File: src/rtl/dehaze_pkg.sv
// Shared constants, state encoding and tag bundle for the pixel transmitter.
package dehaze_pkg;

    localparam int H_ACTIVE_DEF  = 640;
    localparam int V_ACTIVE_DEF  = 480;
    localparam int FRAME_PIX_DEF = H_ACTIVE_DEF * V_ACTIVE_DEF;
    localparam int PIX_W_DEF     = 24;
    localparam int ADDR_W        = 19;
    localparam int CNT_W         = 16;
    localparam int TAG_W         = 3;

    typedef enum logic [1:0] {
        ST_IDLE  = 2'd0,
        ST_FETCH = 2'd1,
        ST_DRAIN = 2'd2
    } tx_state_t;

    typedef struct packed {
        logic sof;
        logic eol;
        logic eof;
    } pix_tag_t;

endpackage

File: src/rtl/pix_tag_fifo.sv
// Four-entry FIFO carrying a pixel word plus its frame tags.
module pix_tag_fifo #(
    parameter int DW = 27
) (
    input  logic          clk,
    input  logic          rst_n,
    input  logic          push,
    input  logic [DW-1:0] push_data,
    input  logic          pop,
    output logic [DW-1:0] head_data,
    output logic          not_empty,
    output logic [2:0]    count
);

    logic [DW-1:0] mem [4];
    logic [1:0]    wr_ptr;
    logic [1:0]    rd_ptr;
    logic          do_push;
    logic          do_pop;

    assign do_pop  = pop && (count != 3'd0);
    assign do_push = push && ((count != 3'd4) || do_pop);

    always_ff @(posedge clk or negedge rst_n) begin
        if (!rst_n) begin
            for (int i = 0; i < 4; i++) begin
                mem[i] <= '0;
            end
            wr_ptr <= '0;
            rd_ptr <= '0;
            count  <= '0;
        end else begin
            if (do_push) begin
                mem[wr_ptr] <= push_data;
                wr_ptr      <= wr_ptr + 2'd1;
            end
            if (do_pop) begin
                rd_ptr <= rd_ptr + 2'd1;
            end
            // push and pop together leave the count alone
            unique case ({do_push, do_pop})
                2'b10:   count <= count + 3'd1;
                2'b01:   count <= count - 3'd1;
                default: count <= count;
            endcase
        end
    end

    assign head_data = mem[rd_ptr];
    assign not_empty = (count != 3'd0);

endmodule

File: src/rtl/pixel_stream_tx.sv
// Frame-buffer to valid/ready pixel stream with sof/eol/eof tags.
// Define PIX_TX_TEST_PATTERN_EN to replace memory reads by an x/y pattern.
module pixel_stream_tx
    import dehaze_pkg::*;
#(
    parameter int H_ACTIVE = H_ACTIVE_DEF,
    parameter int V_ACTIVE = V_ACTIVE_DEF,
    parameter int PIX_W    = PIX_W_DEF
) (
    input  logic              sys_clk,
    input  logic              sys_rst_n,
    input  logic              start,
    output logic              mem_rd_en,
    output logic [ADDR_W-1:0] mem_addr,
    input  logic [PIX_W-1:0]  mem_rd_data,
    output logic [PIX_W-1:0]  picture_data,
    output logic              pix_valid,
    input  logic              pix_ready,
    output logic              sof,
    output logic              eol,
    output logic              eof,
    output logic              busy
);

    localparam int FRAME_PIX = H_ACTIVE * V_ACTIVE;
    localparam int WORD_W    = PIX_W + TAG_W;

    localparam logic [ADDR_W-1:0] LAST_ADDR = ADDR_W'(FRAME_PIX - 1);
    localparam logic [CNT_W-1:0]  LAST_X    = CNT_W'(H_ACTIVE - 1);
    localparam logic [CNT_W-1:0]  LAST_Y    = CNT_W'(V_ACTIVE - 1);

    tx_state_t          state;
    tx_state_t          state_nxt;
    logic [CNT_W-1:0]   x;
    logic [CNT_W-1:0]   y;
    logic               rd_go;
    logic               rd_pend;
    logic               last_rd;
    logic               xfer;
    pix_tag_t           tag_now;
    pix_tag_t           tag_pend;
    pix_tag_t           head_tag;
    logic [PIX_W-1:0]   push_pix;
    logic [WORD_W-1:0]  head_data;
    logic [2:0]         fifo_count;

    // throttle so the FIFO can absorb every read still in flight
    assign rd_go   = (state == ST_FETCH)
                  && ((fifo_count + {2'b00, rd_pend}) <= 3'd2);
    assign last_rd = rd_go && (mem_addr == LAST_ADDR);
    assign xfer    = pix_valid && pix_ready;

    assign tag_now.sof = (x == '0) && (y == '0);
    assign tag_now.eol = (x == LAST_X);
    assign tag_now.eof = (x == LAST_X) && (y == LAST_Y);

    always_comb begin
        state_nxt = state;
        unique case (state)
            ST_IDLE:  if (start)                 state_nxt = ST_FETCH;
            ST_FETCH: if (last_rd)               state_nxt = ST_DRAIN;
            ST_DRAIN: if (xfer && head_tag.eof) state_nxt = ST_IDLE;
            default:                             state_nxt = ST_IDLE;
        endcase
    end

    always_ff @(posedge sys_clk or negedge sys_rst_n) begin
        if (!sys_rst_n) begin
            state    <= ST_IDLE;
            mem_addr <= '0;
            x        <= '0;
            y        <= '0;
            rd_pend  <= 1'b0;
            tag_pend <= '0;
        end else begin
            state   <= state_nxt;
            rd_pend <= rd_go;
            if (rd_go) begin
                tag_pend <= tag_now;
                mem_addr <= last_rd ? '0 : mem_addr + ADDR_W'(1);
                if (x == LAST_X) begin
                    x <= '0;
                    y <= (y == LAST_Y) ? '0 : y + CNT_W'(1);
                end else begin
                    x <= x + CNT_W'(1);
                end
            end
        end
    end

`ifdef PIX_TX_TEST_PATTERN_EN
    logic [PIX_W-1:0] pat_pend;
    logic             unused_rd;

    assign unused_rd = ^mem_rd_data;
    assign mem_rd_en = 1'b0;
    assign push_pix  = pat_pend;

    always_ff @(posedge sys_clk or negedge sys_rst_n) begin
        if (!sys_rst_n) begin
            pat_pend <= '0;
        end else if (rd_go) begin
            pat_pend <= PIX_W'({x[7:0], y[7:0], x[7:0] ^ y[7:0]});
        end
    end
`else
    assign mem_rd_en = rd_go;
    assign push_pix  = mem_rd_data;
`endif

    pix_tag_fifo #(
        .DW (WORD_W)
    ) u_fifo (
        .clk       (sys_clk),
        .rst_n     (sys_rst_n),
        .push      (rd_pend),
        .push_data ({push_pix, tag_pend}),
        .pop       (pix_ready),
        .head_data (head_data),
        .not_empty (pix_valid),
        .count     (fifo_count)
    );

    assign head_tag     = pix_tag_t'(head_data[TAG_W-1:0]);
    assign picture_data = head_data[WORD_W-1:TAG_W];
    assign sof          = pix_valid && head_tag.sof;
    assign eol          = pix_valid && head_tag.eol;
    assign eof          = pix_valid && head_tag.eof;
    assign busy         = (state != ST_IDLE);

endmodule

File: config.mk
export PLATFORM = asap7
export DESIGN_NAME = pixel_stream_tx
export DESIGN_NICKNAME = d
export VERILOG_FILES = /design/src/rtl/dehaze_pkg.sv /design/src/rtl/pix_tag_fifo.sv /design/src/rtl/pixel_stream_tx.sv
export SDC_FILE = /design/constraint.sdc
export NUM_CORES = 1
export LEC_CHECK = 0
export BUFFER_PORTS_ARGS = -buffer_cell BUFx2_ASAP7_75t_R
export CAP_MARGIN = 20
export CORE_MARGIN = 0.5
export CORE_UTILIZATION = 45
export CORNER = BC
export CTS_CLUSTER_SIZE = 14
export DETAILED_ROUTE_END_ITERATION = 10
export GPL_TIMING_DRIVEN = 0
export PLACE_DENSITY_LB_ADDON = 0.2
export SYNTH_ARGS = -nofsm -noshare
export SYNTH_HDL_FRONTEND = slang
export SYNTH_SLANG_ARGS = --single-unit
File: constraint.sdc
# times in ps, capacitances in fF
create_clock -name sys_clk -period 380 [get_ports sys_clk]
set_clock_uncertainty 10 [all_clocks]
set_input_delay 19 -clock sys_clk [delete_from_list [all_inputs] [get_ports sys_clk]]
set_output_delay 19 -clock sys_clk [all_outputs]
set_load 2 [all_outputs]
==> flow_summary.json, run 1 <==
{
  "run_status": "complete, no violations",
  "detail_route.first_pass.iterations": 4,
  "post-route-drc-count": 0,
  "final.min_clock_period_ps": 288,
  "rsz0062_at_grt": "false",
  "dieArea_um2": 320,
  "boundaryPins": 77,
  "cts_buffer_depth": 2,
  "floorplan.die.height_um": 17.9,
  "final_stage_net_count": 1275,
  "buffer_ports.inserted": 76,
  "detail_route.vias_per_cell": 6.62,
  "timing.hold.worst.class": "input pin to flop",
  "hold_buffers": 130,
  "postSynthCellCount": 849,
  "core_area_um2": 281,
  "remaining_antenna_violation_count_after_routing": 0,
  "p_sw_mw": 1.42,
  "sequential_share_of_the_synthesized_area_pct": 50.8,
  "top_routing_layer_in_use": "M5",
  "timing.final.crit_share_pct": 75.8,
  "synth_area_um2": 128,
  "worst-path-max-fanout": 10,
  "synth.cells.most_frequent": "DFFASRHQNx1_ASAP7_75t_R (172), AO21x1_ASAP7_75t_R (128), NOR2x1_ASAP7_75t_R (103)",
  "critical_path.reg2reg.startpoint": "mem_addr[7]",
  "synth-xor-area-share_pct": 6.00,
  "antenna_fix_cells": 0,
  "proportion_of_netlist_area_held_by_the_largest_area_contributor_pct": 50.8,
  "wl_m3_um": 1400,
  "drv_slew": 0,
  "fillers": 1544,
  "timing.max_slew.rel_slack_pct": 41.5,
  "routed_wire_length_per_instance_um": 1.91,
  "internal_power_mw": 2.29,
  "async_flop_share_pct": 100,
  "globalRouteOverflowTotal": 0,
  "clkTransAtPathRegs_ps": 14,
  "clkPwrFrac_pct": 16.4,
  "critPathCaptureType": "output pin",
  "timing.max_cap.violations": 0,
  "main_combinational_cell_family_by_area_after_synthesis": "simple AND/OR/NAND/NOR gates",
  "clk_latency_worst_skew_pair_ps": 64,
  "dr_wl_m4_um": 207,
  "worst_pin_slew_ps": 187,
  "detail_route.iter0.violations": 199,
  "maximum_level_of_the_cts_h_tree": 4,
  "ffs_latches_synth": 172,
  "leakage_nw": 77.3,
  "synth_top_flop_cell": "DFFASRHQNx1_ASAP7_75t_R",
  "yosys.cell_types.count": 30,
  "tritoncts_clock_tree": "built",
  "synth_top_cells_by_area": "DFFASRHQNx1_ASAP7_75t_R (51%), AO21x1_ASAP7_75t_R (8.7%), NOR2x1_ASAP7_75t_R (7.0%), XNOR2x2_ASAP7_75t_R (3.3%), NAND2x1_ASAP7_75t_R (3.2%)",
  "first_global_vias": 8583,
  "initial_core_util_pct": 45.6,
  "synthesis.yosys.warnings": 1,
  "post_cts.repair.setup_buffers": 0,
  "syn_to_final_growth_pct": 25.5,
  "power.share.combinational_pct": 50.8,
  "yosys.area.top_type": "DFFASRHQNx1_ASAP7_75t_R",
  "die_w_um": 17.9,
  "fraction_of_the_mapped_netlist_area_in_compound_gates_pct": 17.1,
  "post_cts_resize_count": 0,
  "pre_cts_slack_ps": 117,
  "worstSetupPathType": "flop to output pin",
  "worst-endpoint-required_ps": 351,
  "fin_tns_setup_ps": 0,
  "worst_ir_drop_vdd_mv": 6.31,
  "gp_congestion": 0.565,
  "syn_avg_cell_area_um2": 0.151,
  "drive_above_1_share_pct": 35.2,
  "worstHoldStart": "pix_ready",
  "vias": 9160,
  "m2_wire_length_um": 993,
  "setup_violations": 0,
  "cts.root.buffer_cell": "BUFx4_ASAP7_75t_R",
  "powerDensity_nw_per_um2": 23100,
  "grtUsageTotal_pct": 10.3,
  "worst-endpoint-arrival_ps": 259,
  "totalWireLength_um": 2640,
  "startpoint_class": "flop",
  "worst_setup_path_startpoint": "u_fifo.rd_ptr[0]",
  "report.final.hold_viol_count": 0,
  "rows": 62,
  "cts-buffers-inserted": 17,
  "yosys.cell_count.top_type": "DFFASRHQNx1_ASAP7_75t_R",
  "synth_fa_ha_area_share_pct": 0,
  "numClockSinks": 172,
  "final.setup.worst_slack_ps": 92.0,
  "synthSimpleGateAreaFrac_pct": 20.7,
  "maxClockFrequency_mhz": 3470,
  "maximum_number_of_pins_on_one_net_before_global_route_repair": 71,
  "netSwitchingFraction_pct": 38.3,
  "grt_first_pass_wirelength_um": 4240,
  "share_seq_of_total_power_pct": 32.8,
  "hpwl_um": 1730
}
## layout by cell type, fill, tap and decap left out, drive strengths merged, types with 24 or more instances in the layout
cell / Yosys / routed
AO21: 128 / 128
BUF: 51 / 279
DFFASRHQN: 172 / 172
INV: 67 / 76
NAND2: 47 / 47
NOR2: 103 / 103
OA211: 34 / 34
OAI21: 31 / 31
OR2: 37 / 37
OR3: 24 / 24
TIEHI: 1 / 172
XNOR2: 26 / 26
## power groups by stage
stage / registers, mW / logic (mW) / clock network (mW)
after floorplan: 1.21 / 1.46 / 0
after global placement: 1.23 / 1.77 / 0
after detailed placement: 1.23 / 1.79 / 0
after CTS: 1.22 / 1.88 / 0.617
after global routing: 1.23 / 1.97 / 0.636
final: 1.22 / 1.88 / 0.609
## per-layer routing
metal / up-vias / track usage, %
M7: - / 0
M1: 3479 / -
M3: 470 / 21.9
M6: 0 / 0
M4: 57 / 2.07
M2: 5154 / 24.1
M5: 0 / 2.00
## logic make-up (layout without fill, tap and decap cells)
family | after synthesis | in the layout
compound gates | 221 | 221
xor+xnor | 48 | 48
buf+inv | 118 | 358
flops | 172 | 172
other cells | 1 | 172
simple gates | 289 | 289
## final timing paths
kind,to,slack [ps],cells after the start
max in group asynchronous,state[0],290,5
setup / recovery,picture_data[18],92,7
min in group asynchronous,u_fifo.mem[93],12,5
hold / removal,u_fifo.wr_ptr[0],2,5
hold reg to reg,u_fifo.mem[54],31,1
setup reg to reg,state[0],103,6
## cell type report
| class | instances | area [um2] | share of cell area [%] |
|---|---|---|---|
| clock buffer | 20 | 4.07 | 2.53 |
| tie | 172 | 7.52 | 4.67 |
| clock inverter | 12 | 1.81 | 1.12 |
| sequential | 172 | 65.2 | 40.5 |
| tap | 124 | 3.62 | 2.25 |
| buffer | 51 | 3.97 | 2.46 |
| inverter | 67 | 2.93 | 1.82 |
| multi-input combinational | 558 | 56.1 | 34.9 |
| timing repair buffer | 208 | 15.7 | 9.75 |
## sequential cells by signal, summed over array words and instances (netlist names)
| signal | flops |
|---|---|
| u_fifo.mem | 108 |
| mem_addr | 19 |
| x | 16 |
| y | 16 |
| tag_pend | 3 |
| u_fifo.count | 3 |
| state | 2 |
| u_fifo.rd_ptr | 2 |
| u_fifo.wr_ptr | 2 |
| rd_pend | 1 |
## critical path, stage by stage (launching register included)
cell                     delay (ps)
DFFASRHQNx1_ASAP7_75t_R          39
BUFx2_ASAP7_75t_R                25
INVx1_ASAP7_75t_R                12
BUFx2_ASAP7_75t_R                28
BUFx2_ASAP7_75t_R                37
OAI21x1_ASAP7_75t_R              17
AO21x1_ASAP7_75t_R               16
BUFx2_ASAP7_75t_R                15
## through the flow
step	utilization (%)	cell area (um2)	total power [mW]	cells	hold WS (ps)
final	57.3	161	3.71	1384	1.98
after global routing	57.3	161	3.83	1384	0.172
after CTS	57.3	161	3.72	1384	0.0578
after detailed placement	51.8	146	3.02	1222	22.6
after global placement	51.6	145	3.01	1220	27.8
after floorplan	-	136	2.66	1020	-7.90
Power figures use the tool's default switching activity.
==> inputs of run 2 (changes only) <==
clock period = 270 ps   (was 380 ps; I/O delays follow)
==> flow_summary.json, run 2 (same netlist as run 1, synthesis figures left out) <==
{
  "boundaryPins": 77,
  "dieArea_um2": 320,
  "totalWireLength_um": 2650,
  "rows": 62,
  "worst_ir_drop_vdd_mv": 8.88,
  "post-route-drc-count": 0,
  "globalRouteOverflowTotal": 0,
  "grtUsageTotal_pct": 10.3,
  "fin_tns_setup_ps": 0,
  "clkPwrFrac_pct": 16.3,
  "powerDensity_nw_per_um2": 32500,
  "pre_cts_slack_ps": 6.91,
  "cts.root.buffer_cell": "BUFx4_ASAP7_75t_R",
  "p_sw_mw": 2.01,
  "startpoint_class": "flop",
  "core_area_um2": 281,
  "run_status": "complete, no violations",
  "maximum_number_of_pins_on_one_net_before_global_route_repair": 71,
  "first_global_vias": 8581,
  "critPathCaptureType": "flop",
  "worst-endpoint-required_ps": 308,
  "biggestRegsByFlops": "u_fifo.mem: 108 flops, mem_addr: 19 flops",
  "fillers": 1539,
  "final_stage_net_count": 1279,
  "m2_wire_length_um": 989,
  "wl_m3_um": 1400,
  "worst-path-max-fanout": 10,
  "rsz0062_at_grt": "true",
  "multi_input_area_um2": 56.1,
  "worst-endpoint-arrival_ps": 303,
  "gp_congestion": 0.565,
  "final.setup.worst_slack_ps": 5.71,
  "floorplan.die.height_um": 17.9,
  "clkTransAtPathRegs_ps": 14,
  "grt_first_pass_wirelength_um": 4240,
  "placed_cells": 1222,
  "regArea_um2": 65.2,
  "antenna_fix_cells": 0,
  "drv_slew": 0,
  "layout_commonest_cell": "BUFx2_ASAP7_75t_R",
  "maximum_level_of_the_cts_h_tree": 4,
  "initial_core_util_pct": 45.6,
  "largest_register_ffs": 108,
  "fin_hold_ws_ps": 3.88,
  "detail_route.vias_per_cell": 6.65,
  "timing.max_slew.rel_slack_pct": 41.0,
  "tritoncts_clock_tree": "built",
  "final_core_utilization_pct": 57.4,
  "worst_pin_slew_ps": 189,
  "clk_latency_worst_skew_pair_ps": 64,
  "worstSetupPathType": "flop to flop",
  "drive_above_1_share_pct": 35.4,
  "netSwitchingFraction_pct": 38.3,
  "setup_violations": 0,
  "numClockSinks": 172,
  "layout_common_cells": "BUFx2_ASAP7_75t_R (245), DFFASRHQNx1_ASAP7_75t_R (172), TIEHIx1_ASAP7_75t_R (172), AO21x1_ASAP7_75t_R (128), NOR2x1_ASAP7_75t_R (103)",
  "buffer_ports.inserted": 76,
  "die_w_um": 17.9,
  "final.min_clock_period_ps": 264,
  "remaining_antenna_violation_count_after_routing": 0,
  "power.share.combinational_pct": 51.0,
  "timing.max_cap.violations": 0,
  "detail_route.first_pass.iterations": 5,
  "registers.top_by_ff_count": "u_fifo.mem",
  "finalPower_mw": 5.24,
  "dr_wl_m4_um": 218,
  "internal_power_mw": 3.24,
  "cts-buffers-inserted": 17,
  "vias": 9225,
  "share_seq_of_total_power_pct": 32.6,
  "detail_route.iter0.violations": 213,
  "finalInstanceArea_um2": 161,
  "routed_wire_length_per_instance_um": 1.91,
  "syn_to_final_growth_pct": 25.9,
  "finish.cell_count_without_fillers": 1388,
  "detailed_place.area_um2": 146,
  "cts_buffer_depth": 2,
  "leakage_nw": 78.0,
  "maxClockFrequency_mhz": 3780,
  "timing.hold.worst.class": "input pin to flop",
  "timing.final.crit_share_pct": 97.9,
  "report.final.hold_viol_count": 0,
  "hpwl_um": 1730
}
-- run 2: changes by cell type in the layout (fill, tap and decap cells not counted), sizes merged --
cell	change
BUF	+4
-- run 2: final cells by class --
type	count	share of cell area [%]
tie	172	4.66
clock buffer	20	2.52
sequential	172	40.4
inverter	67	1.84
tap	124	2.24
multi-input combinational	558	34.8
clock inverter	12	1.12
buffer	51	2.56
timing repair buffer	212	9.92
-- run 2: critical path: stages, from the launching register on --
cell                     delay [ps]
DFFASRHQNx1_ASAP7_75t_R          43
BUFx6f_ASAP7_75t_R               18
OR3x1_ASAP7_75t_R                25
OA22x2_ASAP7_75t_R               24
OR5x1_ASAP7_75t_R                46
BUFx3_ASAP7_75t_R                27
OR5x1_ASAP7_75t_R                30
XOR2x2_ASAP7_75t_R               25
-- run 2: layer usage --
metal / vias up / GRT usage (%) / part of all wire (%)
M1: 3487 / - / -
M3: 502 / 22.0 / 53
M7: - / 0 / 0
M5: 0 / 2.00 / 1.6
M6: 0 / 0 / 0
M4: 57 / 2.07 / 8.2
M2: 5179 / 24.1 / 37
-- run 2: power groups by stage --
stage                     clock [mW]  sequential, mW  combinational [mW]
after global placement             0            1.74                2.49
after detailed placement           0            1.73                2.51
after global routing           0.895            1.73                2.79
after CTS                      0.869            1.71                2.66
after floorplan                    0            1.70                2.05
final                          0.857            1.71                2.68
-- run 2: worst paths after layout --
path	cells past startpoint	slack, ps	from	end
setup / recovery	7	6	u_fifo.count[1]	y[13]
hold / removal	6	4	mem_rd_data[22]	u_fifo.mem[25]
setup reg to reg	7	6	u_fifo.count[1]	y[13]
hold reg to reg	1	30	u_fifo.mem[54]	u_fifo.mem[54]
max in group asynchronous	5	185	sys_rst_n	mem_addr[7]
min in group asynchronous	6	7	sys_rst_n	u_fifo.mem[95]
-- run 2: timing repair --
item / 4_1_cts / 5_1_grt
setup buffers: 0 / 3
hold endpoints to repair: 214 / 0
setup endpoints to repair: 23 / 24
gates resized for setup: 9 / 3
pin swaps: 0 / 1
hold buffers: 131 / 0
==> inputs of run 3 (changes only) <==
CORE_UTILIZATION = 55   (was 45)
==> flow_summary.json, run 3 (same netlist as run 1, synthesis figures left out) <==
{
  "run_status": "finished, violations left",
  "violations": "hold timing",
  "vias": 9240,
  "hpwl_um": 1670,
  "worst_pin_slew_ps": 146,
  "gp_congestion": 0.544,
  "boundaryPins": 77,
  "worst-path-max-fanout": 10,
  "finalInstanceArea_um2": 160,
  "floorplan.die.height_um": 16.3,
  "report.final.hold_viol_count": 2,
  "dieArea_um2": 265,
  "final_stage_net_count": 1276,
  "globalRouteOverflowTotal": 0,
  "fin_hold_ws_ps": -4.35,
  "maxClockFrequency_mhz": 3800,
  "routed_wire_length_per_instance_um": 1.86,
  "buffer_ports.inserted": 76,
  "use_m2_pct": 28.4,
  "largest_register_ffs": 108,
  "timing.max_slew.rel_slack_pct": 54.2,
  "critPathCaptureType": "output pin",
  "first_global_vias": 8381,
  "startpoint_class": "flop",
  "detail_route.iter0.violations": 159,
  "top_usage_layer": "M2",
  "rows": 56,
  "detail_route.first_pass.iterations": 5,
  "rsz0062_at_grt": "false",
  "grt_first_pass_wirelength_um": 4100,
  "maximum_level_of_the_cts_h_tree": 4,
  "worst_setup_path_startpoint": "u_fifo.rd_ptr[0]",
  "detailed_place.area_um2": 145,
  "syn_to_final_growth_pct": 24.6,
  "clkTransAtPathRegs_ps": 14,
  "drive_above_1_share_pct": 35.2,
  "critical_path.reg2reg.startpoint": "mem_addr[7]",
  "regArea_um2": 65.2,
  "timing.hold.worst.class": "input pin to async pin",
  "grt_util_m4_pct": 2.21,
  "worst_ir_drop_vdd_mv": 12.5,
  "cp_num_buf_inv": 5,
  "worst-endpoint-required_ps": 247,
  "setup_violations": 0,
  "critical_path.max_stage_delay_ps": 38,
  "totalWireLength_um": 2550,
  "critical-path-top-cell-by-count": "BUFx2_ASAP7_75t_R",
  "detail_route.vias_per_cell": 6.73,
  "fillers": 1261,
  "worstSetupPathType": "flop to output pin",
  "grtUsageTotal_pct": 12.0,
  "drv_slew": 0,
  "tritoncts_clock_tree": "built",
  "post-route-drc-count": 0,
  "cts-buffers-inserted": 17,
  "global_route.usage.m3_pct": 25.9,
  "die_w_um": 16.3,
  "cts.root.buffer_cell": "BUFx4_ASAP7_75t_R",
  "final.setup.worst_slack_ps": 6.73,
  "fin_tns_setup_ps": 0,
  "category_of_cells_accounting_for_the_largest_share_of_critical_path_delay": "buffers and inverters",
  "powerDensity_nw_per_um2": 32400,
  "biggestRegsByFlops": "u_fifo.mem: 108 flops, mem_addr: 19 flops",
  "final.min_clock_period_ps": 263,
  "clk_latency_worst_skew_pair_ps": 66,
  "layout_commonest_cell": "BUFx2_ASAP7_75t_R",
  "core_area_um2": 230,
  "maximum_number_of_pins_on_one_net_before_global_route_repair": 78,
  "cts_buffer_depth": 2,
  "initial_core_util_pct": 55.7,
  "layout_common_cells": "BUFx2_ASAP7_75t_R (246), DFFASRHQNx1_ASAP7_75t_R (172), TIEHIx1_ASAP7_75t_R (172), AO21x1_ASAP7_75t_R (128), NOR2x1_ASAP7_75t_R (103)",
  "timing.final.crit_share_pct": 97.5,
  "pre_cts_slack_ps": 4.08,
  "leakage_nw": 77.2,
  "critical_path.slowest_cell": "DFFASRHQNx1_ASAP7_75t_R",
  "multi_input_area_um2": 56.1,
  "worst-endpoint-arrival_ps": 240,
  "final_core_utilization_pct": 69.4,
  "timing.max_cap.violations": 0,
  "registers.top_by_ff_count": "u_fifo.mem",
  "numClockSinks": 172,
  "antenna_fix_cells": 0,
  "remaining_antenna_violation_count_after_routing": 0,
  "sequence_of_cells_on_the_critical_path": "BUFx2 > INVx1 > BUFx3 > BUFx4f > OAI21x1 > AO21x1 > BUFx2"
}
## run 3: cell types whose count changed in the layout (fill, tap and decap cells not counted)
cell,delta
BUFx8_ASAP7_75t_R,+4
INVx3_ASAP7_75t_R,+4
BUFx12_ASAP7_75t_R,-3
INVx5_ASAP7_75t_R,-4
BUFx3_ASAP7_75t_R,-3
CKINVDCx5p33_ASAP7_75t_R,-3
BUFx4f_ASAP7_75t_R,-1
BUFx2_ASAP7_75t_R,+1
BUFx6f_ASAP7_75t_R,+1
## run 3: worst paths after layout
check	slack, ps	end	cells after the start
min	-4	u_fifo.mem[93]	4
max	7	picture_data[4]	7
max in group asynchronous	117	mem_addr[5]	6
min in group sys_clk	1	u_fifo.mem[93]	6
min reg2reg	30	u_fifo.mem[55]	1
max reg2reg	7	state[0]	5
## run 3: power by group
| part | switching [mW] | total (mW) | internal (mW) |
|---|---|---|---|
| Combinational | 1.29 | 2.67 | 1.38 |
| Clock | 0.363 | 0.803 | 0.440 |
| Sequential | 0.311 | 1.71 | 1.40 |
## run 3: area by class of cell
cell class	count	area share (%)
tap	112	2.04
buffer	51	2.59
clock inverter	9	0.465
clock buffer	22	2.59
inverter	67	1.85
tie	172	4.71
multi-input combinational	558	35.1
timing repair buffer	209	9.87
sequential	172	40.8
## run 3: repair_timing
action	CTS	global route
hold buffers	130	0
endpoints found under the hold margin	199	0
setup endpoints to repair	22	23
setup buffers	0	1
pin swaps	1	1
gates resized for setup	4	7
## run 3: metal layers
| layer | up-vias | wire length [um] |
|---|---|---|
| M1 | 3480 | - |
| M2 | 5120 | 871 |
| M3 | 579 | 1360 |
| M4 | 61 | 269 |
| M5 | 0 | 42 |
| M6 | 0 | 0 |
| M7 | - | 0 |
## run 3: worst min-delay path, cell delays in order
cell and delay, ps:
BUFx2_ASAP7_75t_R 10, BUFx2_ASAP7_75t_R 11, BUFx4_ASAP7_75t_R 16, BUFx2_ASAP7_75t_R 49
## run 3: stage by stage
stage          hold WS [ps]  power, mW  std cells
6_report              -4.35       5.18       1372
5_1_grt               0.257       5.34       1372
4_1_cts               0.333       5.16       1371
3_5_place_dp           17.9       4.23       1210
3_3_place_gp           22.3       4.21       1208
2_1_floorplan         -13.4       3.75       1020
